**config.mk**
```make
export PLATFORM = asap7
export DESIGN_NAME = field_deserializer_6
export DESIGN_NICKNAME = d
export VERILOG_FILES = /design/src/rtl/field_deserializer_6.sv
export SDC_FILE = /design/constraint.sdc
export NUM_CORES = 1
export LEC_CHECK = 0
export ABC_AREA = 1
export ABC_CLOCK_PERIOD_IN_PS = 480
export BUFFER_PORTS_ARGS = -buffer_cell BUFx2_ASAP7_75t_R
export CAP_MARGIN = 20
export CORE_ASPECT_RATIO = 1.1
export CORE_UTILIZATION = 40
export CORNER = BC
export CTS_CLUSTER_SIZE = 20
export DETAILED_ROUTE_END_ITERATION = 7
export HOLD_SLACK_MARGIN = 2.0
export PLACE_DENSITY = 0.62
export SKIP_CTS_REPAIR_TIMING = 1
export SYNTH_ARGS = -nofsm -noshare
export SYNTH_HDL_FRONTEND = slang
export SYNTH_SLANG_ARGS = --single-unit
```
**constraint.sdc**
```tcl
# times in ps, capacitances in fF
create_clock -name clk -period 480 [get_ports clk]
set_clock_uncertainty 5 [all_clocks]
set_input_delay 144 -clock clk [delete_from_list [all_inputs] [get_ports clk]]
set_output_delay 144 -clock clk [all_outputs]
set_load 2 [all_outputs]
```
**src/rtl/field_deserializer_6.sv**
```systemverilog
// ============================================================================
// Module   : field_deserializer_6
// Brief    : Serial-to-parallel field assembler with valid/ready output and
//            registered all-ones / any-one flags.
// Revision : 1.0
// ============================================================================
`default_nettype none

module field_deserializer_6 #(
    parameter int WIDTH     = 6,
    parameter bit MSB_FIRST = 1'b1
) (
    input  logic             clk,
    input  logic             rst_n,
    input  logic             clear,
    input  logic             bit_in,
    input  logic             bit_valid,
    output logic             bit_ready,
    output logic [WIDTH-1:0] field_out,
    output logic             field_valid,
    input  logic             field_ready,
    output logic             field_all1,
    output logic             field_any1,
    output logic [2:0]       bit_count
);

    localparam logic [2:0] C_LAST = 3'(WIDTH - 1);

    logic [WIDTH-1:0] r_shift;
    logic [2:0]       r_bit_count;
    logic [WIDTH-1:0] r_field;
    logic             r_valid;
    logic             r_all1;
    logic             r_any1;

    logic             w_last;
    logic             w_ready;
    logic             w_accept;
    logic             w_complete;
    logic [WIDTH-1:0] w_shift_next;

    assign w_last     = (r_bit_count == C_LAST);
    // Only the completing bit can stall, and only while the held field is not leaving.
    assign w_ready    = ~(w_last & r_valid & ~field_ready) & ~clear;
    assign w_accept   = bit_valid & w_ready;
    assign w_complete = w_accept & w_last;

    generate
        if (MSB_FIRST) begin : g_msb_first
            assign w_shift_next = {r_shift[WIDTH-2:0], bit_in};
        end else begin : g_lsb_first
            always_comb begin
                w_shift_next              = r_shift;
                w_shift_next[r_bit_count] = bit_in;
            end
        end
    endgenerate

    always_ff @(posedge clk or negedge rst_n) begin
        if (!rst_n) begin
            r_shift     <= '0;
            r_bit_count <= '0;
            r_field     <= '0;
            r_valid     <= 1'b0;
            r_all1      <= 1'b0;
            r_any1      <= 1'b0;
        end else if (clear) begin
            r_shift     <= '0;
            r_bit_count <= '0;
            r_field     <= '0;
            r_valid     <= 1'b0;
            r_all1      <= 1'b0;
            r_any1      <= 1'b0;
        end else begin
            if (w_accept) begin
                r_shift     <= w_shift_next;
                r_bit_count <= w_last ? 3'd0 : r_bit_count + 3'd1;
            end
            if (w_complete) begin
                r_field <= w_shift_next;
                r_all1  <= &w_shift_next;
                r_any1  <= |w_shift_next;
                r_valid <= 1'b1;
            end else if (r_valid && field_ready) begin
                r_valid <= 1'b0;
            end
        end
    end

    assign bit_ready   = w_ready;
    assign field_out   = r_field;
    assign field_valid = r_valid;
    assign field_all1  = r_all1;
    assign field_any1  = r_any1;
    assign bit_count   = r_bit_count;

endmodule

`default_nettype wire
```
==> metrics.md, run 1 <==
| Metric | Value |
|---|---|
| DRC | `0` |
| Period minus WS final | `383 ps` |
| Final wirelength | `220 um` |
| Synth Area per Inst | `between 0.15 and 0.2 um^2` |
| Register area | `6.44 um^2` |
| Status | `completed` |
| Largest net degree at the start of global routing | `18` |
| Area taken by multi-input logic gates | `approximately 8.6 um^2` |
| Grt ovf | `0` |
| Diode count | `0` |
| Comb power frac | `0.249` |
| Worst Hold Class | `flop to flop` |
| Area leader, netlist | `DFFASRHQNx1` |
| RSZ-0062 raised after global routing | `false` |
| Critical setup path kind | `primary input to primary output` |
| Endpoint class of the critical path | `primary output` |
| Layer with the highest usage | `M2` |
| Peak supply drop | `approximately 1.0 mV` |
| Clk sinks | `17` |
| Clock buffer depth | `2` |
| Post-synth top area share | `0.381` |
| Pre-CTS WS | `~100 ps` |
| Initial core utilization | `0.424` |
| Crit Path Max Fanout | `12` |
| Fmax | `2610 MHz` |
| Design internal power | `~0.000068 W` |
| Sw Ratio | `0.364` |
| Largest cells by area after synthesis | `DFFASRHQNx1 38%, NAND2x2 22%, NAND2x1 6.2%` |
| GR Util All Layers | `0.0432` |
| Max Slew Vio Count | `0` |
| Wire per inst | `1.13 um` |
| Clock power share | `0.379` |
| CTS clk-pin slew, worst paths | `about 24 ps` |
| DIE AREA | `a little over 70 um^2` |
| Worst path top cell family by delay | `buffers and inverters` |
| Core area | `39.9 um^2` |
| Max-Cap Viols | `0` |
| Register area share after synthesis | `0.381` |
| Worst Path Buf+Inv | `3` |
| Clock Tree Root | `BUFx2` |
| Leak | `around 10 nW` |
| Worst-Margin Slew | `between 70 and 80 ps` |
| TritonCTS Buffers | `3` |
| Row cnt | `24` |
| 1st-pass router iterations | `2` |
| Hold Fails Final Rpt | `0` |
| Synth Cell Area | `about 17 um^2` |
| Vias | `933` |
| Grt M2 use | `0.0865` |
| Dpl hpwl | `186 um` |
| CTS tree | `built` |
| Global-route M4 utilization | `0.0166` |
| Avg Vias per Cell | `4.78` |
| Iteration-0 DRC Markers | `4` |
| Final setup margin | `between 90 and 100 ps` |
| Worst path most repeated cell | `BUFx2` |
| Setup TNS | `0 ps` |
| Die H | `slightly below 9 um` |
| CP max-delay cell | `INVx1` |
| Filler cell count | `between 200 and 250` |
| Ports | `19` |
| Post-route ant nets | `0` |
| FF+latch count, synth | `17` |
| Final setup fails | `0` |
| Number of global-route vias before repair | `approximately 970` |
| First-pass GRT wire length | `403 um` |
| Area Growth Syn to Fin | `19.2%` |
| Synth cell types | `23` |
| Die X | `8.20 um` |
| H-Tree Depth | `1` |
| M3 usage | `0.0864` |
| Relative slew slack | `0.766` |
| Yosys warnings | `1` |
| Max stage delay on crit path | `26 ps` |
| Gpl congestion | `0.474` |
| Final #Nets | `approximately 150` |
| Post-Synthesis Cells | `roughly 110` |
| P_sw | `0.0000388 W` |
| WP data required | `331 ps` |
| Share of layout cells above drive strength 1 | `0.456` |
| PortBufs | `18` |
| Hold WS | `40.7 ps` |
| Post-DP Area | `19.7 um^2` |
| Fin area | `20.2 um^2` |
| Clock Latency Late Sink | `roughly 33 ps` |
| Critical Path Source Type | `primary input` |
| CP cell instances | `BUFx2 -> INVx1 -> AND2x4 -> BUFx2` |
| Reg power frac | `0.372` |
| Worst EP arrival | `approximately 230 ps` |
| Crit share post-route | `0.798` |
| PwrDens | `5280 nW/um^2` |
==> routing by layer <==
| layer | vias up | routed length [um] | share of wire |
|---|---|---|---|
| M1 | 385 | - | - |
| M2 | 495 | 79 | 0.36 |
| M3 | 38 | 106 | 0.48 |
| M4 | 15 | 21 | 0.095 |
| M5 | 0 | 13 | 0.059 |
| M6 | 0 | 0 | 0 |
| M7 | - | 0 | 0 |
==> Yosys cell counts (all sizes together) <==
library cell   n
OAI21          9
NAND2         37
OA31           1
OR3            2
AND4           2
AND2           2
OA21           1
XNOR2          1
NOR3           1
BUF            4
INV           21
AOI21          2
NOR2          10
TIEHI          1
DFFASRHQN     17
AO31           1
==> path summary, 6_finish.rpt <==
check | from | end | slack, ps | cells past startpoint
setup / recovery | clear | bit_ready | 97 | 4
hold / removal | r_shift[1] | r_shift[2] | 41 | 1
setup reg to reg | bit_count[0] | r_shift[2] | 282 | 6
hold reg to reg | r_shift[1] | r_shift[2] | 41 | 1
max in group asynchronous | rst_n | field_valid | 348 | 1
min in group asynchronous | rst_n | r_shift[2] | 109 | 1
==> power groups by stage <==
stage	Sequential [W]	Combinational [W]	Clock (W)
after global routing	0.0000400	0.0000280	0.0000425
after CTS	0.0000397	0.0000269	0.0000410
after floorplan	0.0000395	0.0000244	0
after global placement	0.0000407	0.0000263	0
final	0.0000396	0.0000266	0.0000403
after detailed placement	0.0000408	0.0000269	0
==> cells by family after synthesis <==
| logic type | after synthesis | share of synthesized area |
|---|---|---|
| flops | 17 | 0.381 |
| xor+xnor | 1 | 0.00947 |
| buf+inv | 25 | 0.109 |
| simple gates | 54 | 0.389 |
| other cells | 1 | 0.00258 |
| compound gates | 14 | 0.109 |
==> sequential cells by signal, indices dropped and copies added, names as in the netlist <==
signal	count
bit_count	3
r_shift	5
field_valid	1
field_all1	1
field_any1	1
field_out	6
==> area by class of cell <==
cell class | count | share of cell area
multi-input cells | 69 | 0.426
flip-flops and latches | 17 | 0.319
repair buffers | 19 | 0.0723
well taps | 48 | 0.0694
inverters | 21 | 0.0542
tie cells | 17 | 0.0368
clock buffers | 4 | 0.0224
==> worst reg2reg max path, stage delays in order, from the launching register on <==
cell and delay [ps]:
DFFASRHQNx1 71, NOR3x2 28, NAND2x2 14, AOI21x1 29, BUFx6f 28, NAND2x2 12, OAI21x1 9
==> through the flow <==
step | cells | power [W] | utilization
6_report | 195 | 0.000107 | 0.506
5_1_grt | 195 | 0.000110 | 0.506
4_1_cts | 195 | 0.000108 | 0.506
3_5_place_dp | 191 | 0.0000677 | 0.495
3_3_place_gp | 190 | 0.0000670 | 0.491
2_1_floorplan | 128 | 0.0000639 | -
==> layout by cell type (no fill, tap or decap), types with 2 or more instances in the layout <==
cell / instances
AND4x1: 2
BUFx2: 21
INVx1: 11
NAND2x1: 12
OR3x1: 2
NOR2x1: 8
TIEHIx1: 17
NAND2x2: 25
DFFASRHQNx1: 17
NOR2x2: 2
AOI21x1: 2
OAI21x1: 9
INVx2: 9
No activity file was read; power rests on OpenSTA's default activity.
==> inputs of run 2 (changes only) <==
--- a/config.mk
+++ b/config.mk
@@ -5,8 +5,8 @@
 export SDC_FILE = /design/constraint.sdc
 export NUM_CORES = 1
 export LEC_CHECK = 0
-export ABC_AREA = 1
-export ABC_CLOCK_PERIOD_IN_PS = 480
+export ABC_AREA = 0
+export ABC_CLOCK_PERIOD_IN_PS = 380
 export BUFFER_PORTS_ARGS = -buffer_cell BUFx2_ASAP7_75t_R
 export CAP_MARGIN = 20
 export CORE_ASPECT_RATIO = 1.1
@@ -15,7 +15,7 @@
 export CTS_CLUSTER_SIZE = 20
 export DETAILED_ROUTE_END_ITERATION = 7
 export HOLD_SLACK_MARGIN = 2.0
-export PLACE_DENSITY = 0.62
+export PLACE_DENSITY = 0.63
 export SKIP_CTS_REPAIR_TIMING = 1
 export SYNTH_ARGS = -nofsm -noshare
 export SYNTH_HDL_FRONTEND = slang
==> constraint.sdc (replaced) <==
# times in ps, capacitances in fF
create_clock -name clk -period 380 [get_ports clk]
set_clock_uncertainty 5 [all_clocks]
set_input_delay 114 -clock clk [delete_from_list [all_inputs] [get_ports clk]]
set_output_delay 114 -clock clk [all_outputs]
set_load 2 [all_outputs]
==> metrics.md, run 2 <==
| Metric | Value |
|---|---|
| Critical Path Source Type | `primary input` |
| Clock Tree Root | `BUFx2` |
| Reg power frac | `0.468` |
| Number of global-route vias before repair | `between 800 and 900` |
| TritonCTS Buffers | `3` |
| Fmax | `about 3500 MHz` |
| 1st-pass router iterations | `2` |
| Yosys warnings | `1` |
| Diode count | `0` |
| Avg Vias per Cell | `around 5.2` |
| Wire per inst | `~1.3 um` |
| Sw Ratio | `0.351` |
| Hold Fails Final Rpt | `0` |
| Clk sinks | `17` |
| Largest register FFs | `6` |
| Pre-CTS WS | `between 90 and 100 ps` |
| Relative slew slack | `0.805` |
| Synth cell types | `27` |
| Most common cell after layout, fill and taps aside | `BUFx2` |
| Synth Cell Area | `between 10 and 15 um^2` |
| Commonest cells in the synthesized netlist | `17 x DFFASRHQNx1, 14 x INVx1, 8 x OA21x2` |
| Post-Synthesis Cells | `82` |
| DIE AREA | `58.6 um^2` |
| Register area share after synthesis | `0.504` |
| Setup TNS | `0 ps` |
| PortBufs | `18` |
| Worst-Margin Slew | `~63 ps` |
| Initial core utilization | `0.422` |
| Comb power frac | `0.175` |
| Crit Path Max Fanout | `3` |
| Largest net degree at the start of global routing | `18` |
| Worst EP arrival | `167 ps` |
| Die X | `7.39 um` |
| Largest cells by area after synthesis | `DFFASRHQNx1 50%, OAI22x1 8.0%, OA21x2 6.4%` |
| Dpl hpwl | `roughly 160 um` |
| Filler cell count | `about 170` |
| Final setup fails | `0` |
| Core area | `between 30 and 40 um^2` |
| Gpl congestion | `slightly above 0.5` |
| CTS clk-pin slew, worst paths | `21 ps` |
| Grt ovf | `0` |
| Peak supply drop | `approximately 2.8 mV` |
| Final #Nets | `126` |
| Dominant synthesized flop cell | `DFFASRHQNx1` |
| DRC | `0` |
| Area Growth Syn to Fin | `26.5%` |
| Period minus WS final | `around 290 ps` |
| P_sw | `~0.000034 W` |
| Clock Latency Late Sink | `between 30 and 40 ps` |
| First-pass GRT wire length | `around 360 um` |
| Post-synth top area share | `0.504` |
| Final wirelength | `between 200 and 250 um` |
| Most frequent cells in the layout | `22 x BUFx2, 17 x DFFASRHQNx1, 17 x TIEHIx1` |
| Leak | `about 6.8 nW` |
| Critical setup path kind | `primary input to primary output` |
| Row cnt | `21` |
| Vias | `between 800 and 900` |
| CTS tree | `built` |
| FF+latch count, synth | `17` |
| Synth Area per Inst | `approximately 0.16 um^2` |
| Util after Layout | `0.533` |
| Area leader, netlist | `DFFASRHQNx1` |
| Design internal power | `0.0000628 W` |
| Final setup margin | `between 90 and 100 ps` |
| Die H | `between 7 and 8 um` |
| RSZ-0062 raised after global routing | `false` |
| Ports | `19` |
| Post-route ant nets | `0` |
| PwrDens | `between 5000 and 6000 nW/um^2` |
| Endpoint class of the critical path | `primary output` |
| Iteration-0 DRC Markers | `21` |
| Post-synth ARST share | `1.00` |
| Most common cell in the synthesized netlist | `DFFASRHQNx1` |
| Status | `completed` |
| Worst Hold Class | `flop to flop` |
| Max Slew Vio Count | `0` |
| Max-Cap Viols | `0` |
| WP data required | `261 ps` |
| Clock power share | `0.358` |
| Share of layout cells above drive strength 1 | `0.420` |
| Clock buffer depth | `2` |
| GR Util All Layers | `0.0491` |
| H-Tree Depth | `1` |
| Crit share post-route | `0.752` |
[run 2: cell count changes in the layout (fill, tap and decap cells not counted), moves of 6 or more]
cell     previous run  this run
NAND2x2            25         1
OAI21x1             9         0
NAND2x1            12         4
NOR2x1              8         1
OA21x2              1         8
OAI22x1             0         7
INVx2               9         3
[run 2: kinds of logic (layout without fill, tap and decap cells)]
kind of cell | after synthesis | count (layout) | share of synthesized area
compound gates | 24 | 24 | 0.245
buf+inv | 19 | 40 | 0.0810
flops | 17 | 17 | 0.504
other cells | 1 | 17 | 0.00342
simple gates | 21 | 21 | 0.166
[run 2: worst max-delay path: stages]
cell and delay, ps:
BUFx2 12, NOR2x1 14, AOI21x1 10, BUFx2 16
[run 2: worst paths after layout]
| kind | start | endpoint | slack [ps] | depth (start not counted) |
|---|---|---|---|---|
| max reg2reg | bit_count[0] | field_out[3] | 210 | 4 |
| min reg2reg | field_all1 | field_all1 | 34 | 1 |
| max in group asynchronous | rst_n | field_valid | 277 | 1 |
| max | field_ready | bit_ready | 94 | 4 |
| min | field_all1 | field_all1 | 34 | 1 |
| min in group asynchronous | rst_n | field_out[3] | 81 | 1 |
[run 2: layout make-up]
type	count	area, um^2	share of cell area
clock buffers	4	0.292	0.0180
inverters	18	0.889	0.0550
multi-input cells	45	5.26	0.326
flip-flops and latches	17	6.44	0.399
well taps	42	1.22	0.0757
tie cells	17	0.744	0.0460
repair buffers	18	1.31	0.0812
[run 2: metal layers]
| metal | GRT usage | routed length [um] |
|---|---|---|
| M2 | 0.111 | 78 |
| M3 | 0.0887 | 101 |
| M4 | 0.0209 | 21 |
| M5 | 0.0232 | 10 |
| M6 | 0 | 0 |
| M7 | 0 | 0 |
[run 2: per-stage QoR]
step                       power, W  std cells  cell area [um^2]  hold WS, ps
after floorplan           0.0000586         98              13.5         32.3
after global placement    0.0000632        157              15.9         33.5
after detailed placement  0.0000634        157              15.9         33.9
after CTS                 0.0000978        161              16.2         34.0
after global routing       0.000101        161              16.2         35.0
final                     0.0000967        161              16.2         33.9
[run 2: power groups by stage]
stage | logic (W) | clock network (W) | registers (W)
2_1_floorplan | 0.0000125 | 0 | 0.0000461
3_3_place_gp | 0.0000167 | 0 | 0.0000465
3_5_place_dp | 0.0000169 | 0 | 0.0000465
4_1_cts | 0.0000169 | 0.0000356 | 0.0000452
5_1_grt | 0.0000179 | 0.0000374 | 0.0000454
6_report | 0.0000169 | 0.0000346 | 0.0000452
==> inputs of run 3 (changes only) <==
--- a/config.mk
+++ b/config.mk
@@ -6,7 +6,7 @@
 export NUM_CORES = 1
 export LEC_CHECK = 0
 export ABC_AREA = 0
-export ABC_CLOCK_PERIOD_IN_PS = 380
+export ABC_CLOCK_PERIOD_IN_PS = 260
 export BUFFER_PORTS_ARGS = -buffer_cell BUFx2_ASAP7_75t_R
 export CAP_MARGIN = 20
 export CORE_ASPECT_RATIO = 1.1
@@ -15,7 +15,7 @@
 export CTS_CLUSTER_SIZE = 20
 export DETAILED_ROUTE_END_ITERATION = 7
 export HOLD_SLACK_MARGIN = 2.0
-export PLACE_DENSITY = 0.63
+export PLACE_DENSITY = 0.65
 export SKIP_CTS_REPAIR_TIMING = 1
 export SYNTH_ARGS = -nofsm -noshare
 export SYNTH_HDL_FRONTEND = slang
==> constraint.sdc (replaced) <==
# times in ps, capacitances in fF
create_clock -name clk -period 260 [get_ports clk]
set_clock_uncertainty 5 [all_clocks]
set_input_delay 78 -clock clk [delete_from_list [all_inputs] [get_ports clk]]
set_output_delay 78 -clock clk [all_outputs]
set_load 2 [all_outputs]
==> metrics.md, run 3 (synthesis results as in run 2) <==
| Metric | Value |
|---|---|
| Status | `completed` |
| Reg power frac | `0.467` |
| Die H | `7.93 um` |
| Comb power frac | `0.174` |
| Number of global-route vias before repair | `around 840` |
| Relative slew slack | `0.811` |
| Setup TNS | `0 ps` |
| CTS tree | `built` |
| FF-to-FF End | `field_all1` |
| Row cnt | `21` |
| CP cell instances | `NOR2x2 -> AND2x4 -> AOI21x1 -> BUFx2` |
| Placed Cells | `~160` |
| Ports | `19` |
| Endpoint class of the critical path | `primary output` |
| PortBufs | `18` |
| Final #Nets | `roughly 130` |
| Hold Fails Final Rpt | `0` |
| Gpl congestion | `about 0.49` |
| Non-filler instance count after layout | `about 160` |
| DRC | `0` |
| Critical Path Source Type | `flop` |
| Max Slew Vio Count | `0` |
| Avg Vias per Cell | `between 5 and 6` |
| Most frequent cells in the layout | `22 x BUFx2, 17 x DFFASRHQNx1, 17 x TIEHIx1` |
| Die X | `about 7.4 um` |
| Area Growth Syn to Fin | `26.5%` |
| Sw Ratio | `0.350` |
| Critical setup path kind | `flop to primary output` |
| DIE AREA | `roughly 59 um^2` |
| Reg2reg start | `bit_count[0]` |
| Crit share post-route | `0.930` |
| Clock buffer depth | `2` |
| Leak | `about 6.8 nW` |
| P_sw | `approximately 0.000049 W` |
| CP max-delay cell | `DFFASRHQNx1` |
| Hold WS | `33.6 ps` |
| Max-Cap Viols | `0` |
| Crit Path Max Fanout | `6` |
| Diode count | `0` |
| H-Tree Depth | `1` |
| Design internal power | `0.0000918 W` |
| Share of layout cells above drive strength 1 | `0.420` |
| Grt ovf | `0` |
| Dpl hpwl | `approximately 160 um` |
| Worst Hold Class | `flop to flop` |
| Most common cell after layout, fill and taps aside | `BUFx2` |
| FF-to-FF setup slack | `92 ps` |
| Final wirelength | `~210 um` |
| Peak supply drop | `~4.4 mV` |
| PwrDens | `between 8000 and 9000 nW/um^2` |
| Vias | `850` |
| TritonCTS Buffers | `3` |
| Iteration-0 DRC Markers | `10` |
| Clk sinks | `17` |
| Final setup fails | `0` |
| RSZ-0062 raised after global routing | `false` |
| WP data required | `between 150 and 200 ps` |
| Clock power share | `0.358` |
| Worst Setup SP | `bit_count[0]` |
| Reg2reg path depth | `4` |
| 1st-pass router iterations | `2` |
| Largest register FFs | `6` |
| Wire per inst | `1.32 um` |
| Clock Tree Root | `BUFx2` |
| Core area | `~30 um^2` |
| Hold Path Sink | `field_all1` |
| GR Util All Layers | `0.0513` |
| Final Power | `0.000141 W` |
| Largest net degree at the start of global routing | `18` |
| Hold Path Stages | `1` |
| Period minus WS final | `242 ps` |
| Worst EP arrival | `about 160 ps` |
| CTS clk-pin slew, worst paths | `approximately 21 ps` |
| Fmax | `4140 MHz` |
| Initial core utilization | `0.422` |
| Clock Latency Late Sink | `approximately 32 ps` |
| Worst-Margin Slew | `~61 ps` |
| First-pass GRT wire length | `371 um` |
| Util after Layout | `0.533` |
| Post-route ant nets | `0` |
| Max stage delay on crit path | `roughly 67 ps` |
| Beginning of the worst hold path | `field_all1` |
==> run 3: area by class of cell <==
cell class,instances,area [um^2]
fillers,175,14.1
flip-flops and latches,17,6.44
multi-input cells,45,5.26
repair buffers,18,1.31
well taps,42,1.22
inverters,18,0.889
tie cells,17,0.744
clock buffers,4,0.292
==> run 3: power by group through the flow <==
| stage | combinational (W) | clock (W) | sequential (W) |
|---|---|---|---|
| after CTS | 0.0000248 | 0.0000525 | 0.0000660 |
| after floorplan | 0.0000182 | 0 | 0.0000674 |
| after global placement | 0.0000246 | 0 | 0.0000679 |
| final | 0.0000246 | 0.0000506 | 0.0000660 |
| after global routing | 0.0000262 | 0.0000554 | 0.0000663 |
| after detailed placement | 0.0000247 | 0 | 0.0000679 |
==> run 3: worst max path at each step <==
stage / to / slack [ps] / depth (start not counted)
3_5_place_dp: bit_ready / 46 / 4
5_1_grt: bit_ready / 11 / 4
3_3_place_gp: bit_ready / 47 / 4
2_1_floorplan: bit_ready / 72 / 3
6_report: bit_ready / 18 / 4
4_1_cts: bit_ready / 17 / 4
==> run 3: through the flow <==
stage          setup WS, ps  instance area, um^2
2_1_floorplan          72.1                 13.5
3_3_place_gp           47.0                 15.9
3_5_place_dp           46.4                 15.9
4_1_cts                16.8                 16.2
5_1_grt                10.8                 16.2
6_report               18.3                 16.2
==> run 3: per-layer routing <==
layer,wire length [um],vias to the layer above,global-route usage,part of all wire
M1,-,334,-,-
M2,79,459,0.110,0.37
M3,102,44,0.0965,0.48
M4,20,13,0.0239,0.094
M5,9,0,0.0232,0.042
M6,0,0,0,0
M7,0,-,0,0
==> run 3: critical path, delay by kind of cell (launching register included) <==
kind	cells	cell delay (ps)
flip-flops	1	67
AND/OR/NAND/NOR	2	34
buffers and inverters	1	16
AO/OA/AOI/OAI	1	8
